===== src/rtl/jam_job_ctrl.sv =====
// jam_job_ctrl: job sequencer for the JAM assignment search engine.
// Loads an NxN cost table from a host stream, serves the engine's
// combinational cost lookups, runs the engine with a cycle budget and
// returns MinCost/MatchCount/cycle count over a valid/ready handshake.
module jam_job_ctrl #(
  parameter int unsigned N       = 8,
  parameter int unsigned COST_W  = 7,
  parameter logic [23:0] TIMEOUT = 24'd400000
) (
  input  logic                 CLK,
  input  logic                 RST_N,
  input  logic                 in_valid,
  output logic                 in_ready,
  input  logic [COST_W-1:0]    in_data,
  input  logic                 abort,
  output logic                 eng_rst,
  input  logic [$clog2(N)-1:0] eng_W,
  input  logic [$clog2(N)-1:0] eng_J,
  output logic [COST_W-1:0]    eng_cost,
  input  logic                 eng_valid,
  input  logic [9:0]           eng_mincost,
  input  logic [3:0]           eng_matchcount,
  output logic                 res_valid,
  input  logic                 res_ready,
  output logic [9:0]           res_mincost,
  output logic [3:0]           res_matchcount,
  output logic [23:0]          res_cycles,
  output logic                 err_timeout,
  output logic                 busy
);

  localparam int unsigned AW      = $clog2(N);
  localparam int unsigned IW      = 2 * AW;
  localparam int unsigned ENTRIES = N * N;
  localparam logic [IW-1:0] LAST  = IW'(ENTRIES - 1);

  typedef enum logic [2:0] {
    S_IDLE,
    S_LOAD,
    S_KICK,
    S_RUN,
    S_RESULT
  } state_t;

  state_t              state;
  logic [IW-1:0]       idx;
  logic                kick_cnt;
  logic [23:0]         cnt;
  logic [23:0]         cnt_inc;
  logic                accept;
  logic [COST_W-1:0]   tbl [ENTRIES];

  // Status/handshake decodes of the registered state.
  always_comb begin
    in_ready = ((state == S_IDLE) || (state == S_LOAD)) && !abort;
    accept   = in_valid && in_ready;
    eng_rst  = (state != S_RUN);
    busy     = (state != S_IDLE);
    eng_cost = tbl[{eng_W, eng_J}];
    cnt_inc  = (cnt == '1) ? cnt : cnt + 24'd1;
  end

  // Job sequencer: load, engine kick, run with budget, result handshake.
  always_ff @(posedge CLK or negedge RST_N) begin
    if (!RST_N) begin
      state          <= S_IDLE;
      idx            <= '0;
      kick_cnt       <= 1'b0;
      cnt            <= '0;
      res_valid      <= 1'b0;
      res_mincost    <= '0;
      res_matchcount <= '0;
      res_cycles     <= '0;
      err_timeout    <= 1'b0;
      tbl            <= '{default: '0};
    end else if (abort && (state != S_IDLE)) begin
      state     <= S_IDLE;
      idx       <= '0;
      res_valid <= 1'b0;
    end else begin
      case (state)
        S_IDLE: begin
          if (accept) begin
            tbl[0] <= in_data;
            idx    <= IW'(1);
            state  <= S_LOAD;
          end
        end
        S_LOAD: begin
          if (accept) begin
            tbl[idx] <= in_data;
            if (idx == LAST) begin
              idx      <= '0;
              kick_cnt <= 1'b0;
              state    <= S_KICK;
            end else begin
              idx <= idx + IW'(1);
            end
          end
        end
        S_KICK: begin
          cnt         <= '0;
          err_timeout <= 1'b0;
          kick_cnt    <= 1'b1;
          if (kick_cnt) state <= S_RUN;
        end
        S_RUN: begin
          if (eng_valid) begin
            res_mincost    <= eng_mincost;
            res_matchcount <= eng_matchcount;
            res_cycles     <= cnt;
            res_valid      <= 1'b1;
            state          <= S_RESULT;
          end else if (cnt_inc == (TIMEOUT - 24'd1)) begin
            // Budget hit on the cycle the count reaches TIMEOUT-1.
            res_mincost    <= '1;
            res_matchcount <= '0;
            res_cycles     <= cnt_inc;
            err_timeout    <= 1'b1;
            res_valid      <= 1'b1;
            state          <= S_RESULT;
          end else begin
            cnt <= cnt_inc;
          end
        end
        S_RESULT: begin
          if (res_ready) begin
            res_valid <= 1'b0;
            state     <= S_IDLE;
          end
        end
        default: state <= S_IDLE;
      endcase
    end
  end

endmodule


===== config.mk =====
export PLATFORM = ihp-sg13g2
export DESIGN_NAME = jam_job_ctrl
export DESIGN_NICKNAME = d
export VERILOG_FILES = /design/src/rtl/jam_job_ctrl.sv
export SDC_FILE = /design/constraint.sdc
export NUM_CORES = 1
export LEC_CHECK = 0
export BUFFER_PORTS_ARGS = -buffer_cell sg13g2_buf_1
export CORE_ASPECT_RATIO = 1.4
export CORE_UTILIZATION = 50
export DETAILED_ROUTE_END_ITERATION = 10
export PLACE_DENSITY_LB_ADDON = 0.2
export REMOVE_ABC_BUFFERS = 1
export SLEW_MARGIN = 20
export SYNTH_ARGS = -nofsm -noshare
export SYNTH_HDL_FRONTEND = slang
export SYNTH_SLANG_ARGS = --single-unit

===== constraint.sdc =====
create_clock -name CLK -period 2.9 [get_ports CLK]
set_input_delay 0.29 -clock CLK [delete_from_list [all_inputs] [get_ports CLK]]
set_output_delay 0.29 -clock CLK [all_outputs]
set_load 0.02 [all_outputs]

==> metrics.md, run 1 <==
| Metric | Value |
|---|---|
| GR Overflow Total | 0 |
| Pin count of the biggest net entering global routing | 17 |
| Placed inst area | 46,600 um^2 |
| Fin. Hold Viols | 0 |
| Status | finished, violations left |
| Pwr per Cell Area | 350 nW/um^2 |
| Detailed-route via count | 15,440 |
| Clk pin slew, worst setup/hold paths | 20 ps |
| Crit path arrival time | 2090 ps |
| Mapped Area | 45,900 um^2 |
| Post-Syn Area per Cell | 24.9 um^2 |
| Post-CTS sizing | 0 |
| Pre-antenna DRT Iters | 4 |
| Num tapcells | 0 |
| Setup-failing EPs final | 0 |
| Fraction of layout cells with a size suffix above 1 | 6.96% |
| Yosys warns | 1 |
| Port bufs | 82 |
| CTS tree | built |
| Worst Path Required | 2610 ps |
| Post-synthesis cell type count | 31 |
| Most frequent cells in the layout | 522 x dfrbpq_1, 480 x mux2_1, 326 x buf_1 |
| Crit path capture type | output port |
| Post-synthesis mux area share | 31.0% |
| H-tree levels | 4 |
| Die outline width | 291 um |
| DIE HEIGHT | 394 um |
| Max_cap viols | 0 |
| FF+latch count, synth | 522 |
| Drt via density | 7.46 |
| Syn Inst Count | 1,847 |
| Nets | 2,090 |
| Initial cell density of the core | 50.5% |
| Setup_tns | 0 ps |
| Metal4 wire len | 1.82 mm |
| Total setup buffers inserted after CTS | 0 |
| WL/cell | 43.0 um |
| Synth Flop Type | dfrbpq_1 |
| # rows | 94 |
| Inst Count DP | 1,972 |
| Violated checks | fanout limit |
| Routed WL | 88.9 mm |
| Max-fanout violation count | 1 |
| Num CTS Buffers | 83 |
| GPL Wtd Cong | 0.520 |
| Slew margin rel. | 72.9% |
| Vias in the first global route | 16,831 |
| Multi-input logic area | 17,900 um^2 |
| DRT Metal2 WL | 48.8 mm |
| Top achievable clock speed | 421 MHz |
| Leakage | 2880 nW |
| VDD IR max | 4.52 mV |
| All-Layer GR Usage | 10.1% |
| Clk root buf | buf_16 |
| Leading cell type in the layout, fill and taps excluded | dfrbpq_1 |
| Area contributors post-synth | dfrbpq_1 56%, mux2_1 19%, mux4_1 12% |
| Initial antenna violation count | 0 |
| Largest family of logic cells by synthesized area | multiplexers |
| Min Tclk post-route | 2380 ps |
| Post-synth top area share | 55.7% |
| Worst-Skew Late Latency | 330 ps |
| Class of the worst hold path | input pin to flip-flop |
| Post-DRT Antenna Nets | 0 |
| Pre-CTS setup slack | 481 ps |
| CP Launch Type | input pin |
| RSZ-0062 raised after global routing | false |
| Metal3 wire length | 38.3 mm |
| Simple-Gate Fraction of Synth Area | 5.33% |
| Max Slew Vio Count | 0 |
| Post-Layout Cell Count | 2,070 |
| Synthesized-area fraction occupied by xor and xnor cells | 0% |
| Final setup margin | 524 ps |
| Worst Tran Pin Value | 678 ps |
| Period utilisation layout | 81.9% |
| Critical path type | input pin to output port |
| Area Overhead vs Synth | 11.1% |
| Hold buffers post-CTS | 0 |
| Post-DP HPWL | 65.7 mm |
| Die area | 115,000 um^2 |
| Clock Path Buffers | 3 |
| FILL cells | 4,379 |
| Synth area leader | dfrbpq_1 |
| Clk_skew | 7.55 ps |
| Register area | 25,600 um^2 |
| Compound-Gate Fraction of Synth Area | 2.58% |
| Wire length of the first global-routing pass | 133 mm |
| Critical path peak fanout | 8 |
| DRT iter0 DRCs | 830 |
| Drt drc | 0 |
| Io pins | 83 |
| Register area share after synthesis | 55.7% |
| Clock sinks | 522 |
| Ant. Diodes | 0 |
| Core ar. | 90,900 um^2 |
| Final instance area | 51,000 um^2 |
cell usage after synthesis, types with 2 or more instances:
master / instances
o21ai_1: 55
buf_2: 97
nor2_1: 118
nand3_1: 34
a21o_1: 9
inv_1: 45
buf_1: 120
dfrbpq_1: 522
nand4_1: 14
and2_1: 11
or3_1: 2
nand2_1: 38
nor2b_1: 12
nor4_1: 6
and4_1: 5
nand3b_1: 3
mux2_1: 480
or2_1: 9
a21oi_1: 40
buf_4: 15
nor3_1: 18
nand2b_1: 13
a22oi_1: 18
nor2_2: 2
buf_8: 10
and3_1: 3
mux4_1: 144
stage by stage:
stage / util, % / hold slack [ps] / power (mW)
finish: 56.1 / 122 / 17.8
floorplan: - / 262 / 10.3
detailed placement: 51.2 / 284 / 10.7
global route: 56.1 / 61.7 / 18.2
global placement: 51.2 / 279 / 10.7
CTS: 56.1 / 67.9 / 17.9
layer usage:
layer	track usage (%)	part of all wire, %	vias to the layer above
Metal2	26.0	55	7579
Metal3	15.4	43	256
Metal1	-	-	7605
Metal4	0.134	2.0	0
Metal5	0	0	-
final timing paths:
| kind | cells past startpoint | slack [ps] | startpoint | end |
|---|---|---|---|---|
| setup / recovery | 8 | 520 | eng_J[2] | eng_cost[5] |
| hold / removal | 3 | 120 | eng_mincost[0] | res_mincost[0] |
| setup reg to reg | 8 | 660 | cnt[9] | res_cycles[6] |
| hold reg to reg | 2 | 280 | kick_cnt | kick_cnt |
| max in group asynchronous | 5 | 1540 | RST_N | tbl[316] |
| min in group asynchronous | 1 | 380 | RST_N | res_mincost[3] |
flip-flops by register name (all words and copies together), names as in the netlist:
signal and count:
idx 6, err_timeout 1, res_valid 1, cnt 24, res_mincost 10, state 3
res_cycles 24, tbl 448, kick_cnt 1, res_matchcount 4
kinds of logic after synthesis:
group,after synthesis
AO/OA/AOI/OAI,123
buffers and inverters,288
flip-flops,522
multiplexers,625
AND/OR/NAND/NOR,289
final cells by class:
class	instances	share of cell area, %
clock buffer	98	8.71
inverter	45	0.480
multi-input combinational	1037	35.0
sequential	522	50.1
timing repair buffer	368	5.70
power by group:
group	switching [mW]	internal [mW]
clock	2.28	4.90
combinational	0.382	0.361
sequential	0.0449	9.87
total	2.71	15.1
critical path, cell delays in order:
cell and delay [ps]:
buf_1 390, buf_8 210, buf_8 120, buf_2 190, mux4_1 340, mux4_1 200, mux4_1 210, buf_1 130
Power figures use the tool's default switching activity.
==> run 2: changes to the inputs <==
clock period = 2.05 ns   (was 2.9 ns; I/O delays follow)
==> run 2 against run 1 <==
The run still ends with fanout limit unresolved. Die area did not move. Critical path depth rose by 1. Sequential share of layout area fell by 1.2 points. Combinational power rose by 51%. Via count rose by 3.3%. Design area rose by 2.4%. Clock power rose by 42%. Clock-buffer cell count did not move. Largest cell class unchanged.
==> metrics.md, run 2 (same netlist as run 1, synthesis figures left out) <==
| Metric | Value |
|---|---|
| Fin. Hold Viols | 0 (unchanged) |
| Clk root buf | buf_16 (unchanged) |
| Vias in the first global route | 17,137 (was 16,831) |
| Worst Path Required | 2250 ps (was 2610 ps) |
| Critical path peak fanout | 8 (unchanged) |
| FILL cells | 4,306 (was 4,379) |
| VDD IR max | 8.79 mV (was 4.52 mV) |
| Crit path arrival time | 2060 ps (was 2090 ps) |
| Critical path type | flip-flop to flip-flop (was input pin to output port) |
| Final setup margin | 195 ps (was 524 ps) |
| # rows | 94 (unchanged) |
| Num tapcells | 0 (unchanged) |
| Pin count of the biggest net entering global routing | 17 (unchanged) |
| Total setup buffers inserted after CTS | 0 (unchanged) |
| Final instance area | 52,300 um^2 (was 51,000 um^2) |
| Routed WL | 90.6 mm (was 88.9 mm) |
| Max reg flops | 448 (unchanged) |
| DRT Metal2 WL | 50.4 mm (was 48.8 mm) |
| Hold Path End | res_mincost[4] (was res_mincost[0]) |
| Tot Pwr | 25.3 mW (was 17.8 mW) |
| Post-DRT Antenna Nets | 0 (unchanged) |
| Metal4 wire len | 1.94 mm (was 1.82 mm) |
| CP Launch Type | flip-flop (was input pin) |
| Most frequent cells in the layout | 522 x dfrbpq_1, 480 x mux2_1, 357 x buf_1 (was 522 x dfrbpq_1, 480 x mux2_1, 326 x buf_1) |
| Clk pin slew, worst setup/hold paths | 20 ps (about the same) |
| CTS tree | built (unchanged) |
| Metal3 wire length | 38.1 mm (was 38.3 mm) |
| Nets | 2,189 (was 2,090) |
| Worst R2R Start | cnt[5] (was cnt[9]) |
| Leading cell type in the layout, fill and taps excluded | dfrbpq_1 (unchanged) |
| Top achievable clock speed | 539 MHz |
| Hold Path Cell Cnt | 3 (unchanged) |
| DR top layer | Metal5 (was Metal4) |
| Post-CTS sizing | 0 (unchanged) |
| Class of the worst hold path | input pin to flip-flop (unchanged) |
| GR Overflow Total | 0 (unchanged) |
| Pwr per Cell Area | 484 nW/um^2 (was 350 nW/um^2) |
| Reg2reg setup slack | 190 ps (was 660 ps) |
| Die area | 115,000 um^2 (unchanged) |
| Status | finished, violations left (unchanged) |
| Pre-CTS setup slack | 137 ps (was 481 ps) |
| Fraction of layout cells with a size suffix above 1 | 9.45% (was 6.96%) |
| Setup-failing EPs final | 0 (unchanged) |
| DIE HEIGHT | 394 um (unchanged) |
| Pre-antenna DRT Iters | 4 (unchanged) |
| Drt drc | 0 (unchanged) |
| DRT iter0 DRCs | 824 (was 830) |
| Clock Path Buffers | 3 (unchanged) |
| Placed inst area | 47,700 um^2 (was 46,600 um^2) |
| Biggest regs | tbl x448, cnt x24, res_cycles x24 (unchanged) |
| Worst-Skew Late Latency | 330 ps (about the same) |
| Io pins | 83 (unchanged) |
| GPL Wtd Cong | 0.526 (was 0.520) |
| Core ar. | 90,900 um^2 (unchanged) |
| Worst R2R End | res_cycles[18] (was res_cycles[6]) |
| HP Start | eng_mincost[4] (was eng_mincost[0]) |
| WL/cell | 41.8 um (was 43.0 um) |
| H-tree levels | 4 (unchanged) |
| Most flop-heavy register | tbl (unchanged) |
| Min Tclk post-route | 1860 ps |
| Detailed-route via count | 15,956 (was 15,440) |
| Port bufs | 82 (unchanged) |
| Max-fanout violation count | 1 (unchanged) |
| Crit path capture type | flip-flop (was output port) |
| Clock sinks | 522 (unchanged) |
| Reg2Reg Depth | 9 (was 8) |
| Max_cap viols | 0 (unchanged) |
| Initial antenna violation count | 1 (was 0) |
| Violated checks | fanout limit (unchanged) |
| Drt via density | 7.36 (was 7.46) |
| Initial cell density of the core | 50.5% (unchanged) |
| All-Layer GR Usage | 10.4% (was 10.1%) |
| Die outline width | 291 um (unchanged) |
| Leakage | 2820 nW (was 2880 nW) |
| Max Slew Vio Count | 0 (unchanged) |
| Period utilisation layout | 90.5% |
| Area Overhead vs Synth | 13.8% (was 11.1%) |
| Wire length of the first global-routing pass | 135 mm (was 133 mm) |
| Finished Core Util | 57.5% (was 56.1%) |
| Clk_skew | 10.6 ps (was 7.55 ps) |
| Slew margin rel. | 82.0% (was 72.9%) |
| Num CTS Buffers | 83 (unchanged) |
| Worst Tran Pin Value | 452 ps (was 678 ps) |
| RSZ-0062 raised after global routing | false (unchanged) |
| Post-DP HPWL | 67.7 mm (was 65.7 mm) |
| Ant. Diodes | 0 (unchanged) |
run 2: cell count changes in the layout (fill, tap and decap cells not counted), sizes merged:
cell / before / now
buf: 466 / 558
dlygate4sd3: 0 / 7
run 2: metal layers:
| metal | vias to the layer above | global-route usage, % |
|---|---|---|
| Metal1 | 7837 | - |
| Metal3 | 296 | 15.5 |
| Metal5 | - | 0 |
| Metal4 | 5 | 0.101 |
| Metal2 | 7818 | 27.0 |
run 2: worst max-delay path by stage:
| stage | from | to | slack (ps) | cells past startpoint |
|---|---|---|---|---|
| detailed placement | eng_J[2] | eng_cost[0] | 140 | 9 |
| finish | cnt[5] | res_cycles[18] | 190 | 9 |
| global route | eng_J[2] | eng_cost[0] | 70 | 9 |
| global placement | eng_J[2] | eng_cost[0] | 130 | 9 |
| floorplan | cnt[5] | res_cycles[0] | -770 | 6 |
| CTS | eng_J[2] | eng_cost[0] | 120 | 9 |
run 2: metrics by stage:
| stage | cells | hold WS [ps] | setup TNS (ps) |
|---|---|---|---|
| 6_report | 2169 | 52.2 | 0 |
| 3_5_place_dp | 2064 | 288 | 0 |
| 3_3_place_gp | 2063 | 280 | 0 |
| 5_1_grt | 2169 | 4.60 | 0 |
| 4_1_cts | 2168 | 2.51 | 0 |
| 2_1_floorplan | 1604 | 258 | -30050 |
run 2: critical path, cell delays in order (launching register included):
cell and delay [ps]:
dfrbpq_1 240, nand4_1 190, buf_1 200, nor4_1 200, buf_1 200, buf_1 130
nand2_1 110, nor3_1 140, mux2_1 200, mux2_1 120
run 2: power breakdown:
part / switching (mW) / internal, mW
sequential: 0.0640 / 14.0
combinational: 0.558 / 0.560
clock: 3.23 / 6.93
run 2: layout make-up:
class / count / area [um^2] / share of cell area, %
flip-flops and latches: 522 / 25600 / 48.9
repair buffers: 467 / 4150 / 7.94
inverters: 45 / 245 / 0.469
multi-input cells: 1037 / 17900 / 34.2
clock buffers: 98 / 4450 / 8.51
run 2: what timing repair did:
| item | 4_1_cts | 5_1_grt |
|---|---|---|
| endpoints found under the hold margin | 6 | 1 |
| setup endpoints to repair | 0 | 0 |
| hold buffers | 6 | 1 |
==> run 3: changes to the inputs <==
CORE_ASPECT_RATIO = not set   (was 1.4)
==> run 3 against run 2 <==
The flow still finishes with violations (fanout limit). Final cell count grew 0.23%. Clock power about the same. Via count shrank 1.8%. Fmax is 2.5% lower. Critical path depth down 2. Combinational power barely moved. Clock skew rose by 6.2 ps. Utilization up 0.32 points. Hold slack improved by 8.2 ps. First-iteration DRC count rose by 6.1%. Critical path type is now input pin to output port. Largest cell class unchanged.
==> metrics.md, run 3 (same netlist as run 1, synthesis figures left out) <==
| Metric | Value |
|---|---|
| Tot Pwr | 25.3 mW (about the same) |
| DRT iter0 DRCs | 874 (was 824) |
| Crit path capture type | output port (was flip-flop) |
| Critical path type | input pin to output port (was flip-flop to flip-flop) |
| Pre-CTS setup slack | 113 ps (was 137 ps) |
| H-tree levels | 4 (unchanged) |
| Pin count of the biggest net entering global routing | 17 (unchanged) |
| Inst Count DP | 2,067 (was 2,064) |
| Max reg flops | 448 (unchanged) |
| Worst Tran Pin Value | 483 ps (was 452 ps) |
| Post-Layout Cell Count | 2,174 (was 2,169) |
| Most frequent cells in the layout | 522 x dfrbpq_1, 480 x mux2_1, 373 x buf_1 (was 522 x dfrbpq_1, 480 x mux2_1, 357 x buf_1) |
| # rows | 79 (was 94) |
| Max_cap viols | 0 (unchanged) |
| Post-DP HPWL | 65.0 mm (was 67.7 mm) |
| Clk pin slew, worst setup/hold paths | 20 ps (about the same) |
| Drt via density | 7.21 (was 7.36) |
| Top achievable clock speed | 526 MHz (was 539 MHz) |
| CP Launch Type | input pin (was flip-flop) |
| Most flop-heavy register | tbl (unchanged) |
| CP cell instances | buf_1 -> buf_2 -> buf_2 -> buf_8 -> mux4_1 -> mux4_1 -> buf_1 (was nand4_1 -> buf_1 -> nor4_1 -> buf_1 -> buf_1 -> nand2_1 -> nor3_1 -> mux2_1 -> mux2_1) |
| Num tapcells | 0 (unchanged) |
| Final instance area | 52,200 um^2 (was 52,300 um^2) |
| Placed inst area | 47,600 um^2 (was 47,700 um^2) |
| RSZ-0062 raised after global routing | false (unchanged) |
| Pre-antenna DRT Iters | 4 (unchanged) |
| Post-DRT Antenna Nets | 0 (unchanged) |
| Critical path's largest stage delay | 250 ps (was 240 ps) |
| Worst-Skew Late Latency | 340 ps (was 330 ps) |
| Worst Path Required | 1850 ps (was 2250 ps) |
| Initial cell density of the core | 50.8% (was 50.5%) |
| Die area | 114,000 um^2 (was 115,000 um^2) |
| VDD IR max | 6.86 mV (was 8.79 mV) |
| Die outline width | 338 um (was 291 um) |
| Clk_skew | 16.8 ps (was 10.6 ps) |
| Fraction of layout cells with a size suffix above 1 | 8.88% (was 9.45%) |
| Detailed-route via count | 15,669 (was 15,956) |
| Num CTS Buffers | 83 (unchanged) |
| Violated checks | fanout limit (unchanged) |
| DIE HEIGHT | 338 um (was 394 um) |
| Finished Core Util | 57.8% (was 57.5%) |
| Worst path top cell family by delay | buffers and inverters (was simple AND/OR/NAND/NOR gates) |
| Clk root buf | buf_16 (unchanged) |
| Drt drc | 0 (unchanged) |
| Slew margin rel. | 80.7% (was 82.0%) |
| Status | finished, violations left (unchanged) |
| CP max stage cell | buf_2 (was dfrbpq_1) |
| Ant. Diodes | 0 (unchanged) |
| WL/cell | 40.7 um (was 41.8 um) |
| Max-fanout violation count | 1 (unchanged) |
| Core ar. | 90,300 um^2 (was 90,900 um^2) |
| GR Util Metal2 | 24.5% (was 27.0%) |
| Initial antenna violation count | 0 (was 1) |
| Leading cell type in the layout, fill and taps excluded | dfrbpq_1 (unchanged) |
| Wire length of the first global-routing pass | 133 mm (was 135 mm) |
| GR Overflow Total | 0 (unchanged) |
| All-Layer GR Usage | 10.2% (was 10.4%) |
| Biggest regs | tbl x448, cnt x24, res_cycles x24 (unchanged) |
| Post-CTS sizing | 0 (unchanged) |
| Port bufs | 82 (unchanged) |
| Vias in the first global route | 17,040 (was 17,137) |
| Top Usage Layer GRT | Metal2 (unchanged) |
| Fin. Hold Viols | 0 (unchanged) |
| Period utilisation layout | 92.8% (was 90.5%) |
| Leakage | 2800 nW (was 2820 nW) |
| Setup-failing EPs final | 0 (unchanged) |
| Pwr per Cell Area | 485 nW/um^2 (was 484 nW/um^2) |
| Routed WL | 88.5 mm (was 90.6 mm) |
| CTS tree | built (unchanged) |
| Metal4 Use GR | 0.174% (was 0.101%) |
| Clock sinks | 522 (unchanged) |
| Critical path peak fanout | 7 (was 8) |
| GPL Wtd Cong | 0.521 (was 0.526) |
| Final setup margin | 147 ps (was 195 ps) |
| Class of the worst hold path | input pin to flip-flop (unchanged) |
| CP Buf/Inv Count | 5 (was 3) |
| Metal3 GRT Util | 16.8% (was 15.5%) |
| Io pins | 83 (unchanged) |
| Min Tclk post-route | 1900 ps (was 1860 ps) |
| Crit path arrival time | 1700 ps (was 2060 ps) |
| Max Slew Vio Count | 0 (unchanged) |
| Area Overhead vs Synth | 13.7% (was 13.8%) |
| Nets | 2,194 (was 2,189) |
| Clock Path Buffers | 3 (unchanged) |
-- run 3: cell count changes in the layout (fill, tap and decap cells not counted) --
cell           change
buf_4              +3
buf_1             +16
buf_2             -14
buf_16             -4
buf_8              +3
dlygate4sd3_1      +1
-- run 3: cell type report --
cell class / count / area [um^2]
clock buffers: 98 / 4450
fillers: 4232 / 38100
inverters: 45 / 245
multi-input cells: 1037 / 17900
flip-flops and latches: 522 / 25600
repair buffers: 472 / 4090
-- run 3: final timing paths --
check	start	to	slack (ps)	cells after the start
setup / recovery	eng_J[1]	eng_cost[5]	150	7
hold reg to reg	idx[2]	idx[2]	290	2
setup reg to reg	cnt[5]	res_cycles[8]	170	9
max in group asynchronous	RST_N	tbl[269]	1020	4
min in group asynchronous	RST_N	tbl[208]	550	2
hold / removal	eng_mincost[2]	res_mincost[2]	60	3
-- run 3: through the flow --
stage          hold WS (ps)  TNS (ps)
3_3_place_gp            274         0
3_5_place_dp            281         0
4_1_cts                3.60         0
6_report               60.4         0
2_1_floorplan           258    -30050
5_1_grt                16.1         0
-- run 3: power by group --
| group | internal, mW | switching, mW |
|---|---|---|
| Clock | 6.93 | 3.23 |
| Sequential | 14.0 | 0.0590 |
| Combinational | 0.558 | 0.573 |
| Total | 21.5 | 3.86 |
-- run 3: worst reg2reg max path, delay by kind of cell, from the launching register on --
family,cells,stage delay (ps)
DFF,1,250
and+or+nand+nor,3,410
buffers and inverters,3,530
AOI/OAI and AO/OA,1,120
muxes,2,450
-- run 3: metal layers --
| layer | vias to the layer above | wire, um |
|---|---|---|
| Metal1 | 7830 | - |
| Metal2 | 7602 | 46300 |
| Metal3 | 231 | 40400 |
| Metal4 | 6 | 1760 |
| Metal5 | - | 46 |
-- run 3: what timing repair did --
item / in CTS / in global routing
setup buffers: 0 / 1
endpoints found under the hold margin: 8 / 0
hold buffers: 8 / 0
setup endpoints to repair: 0 / 7
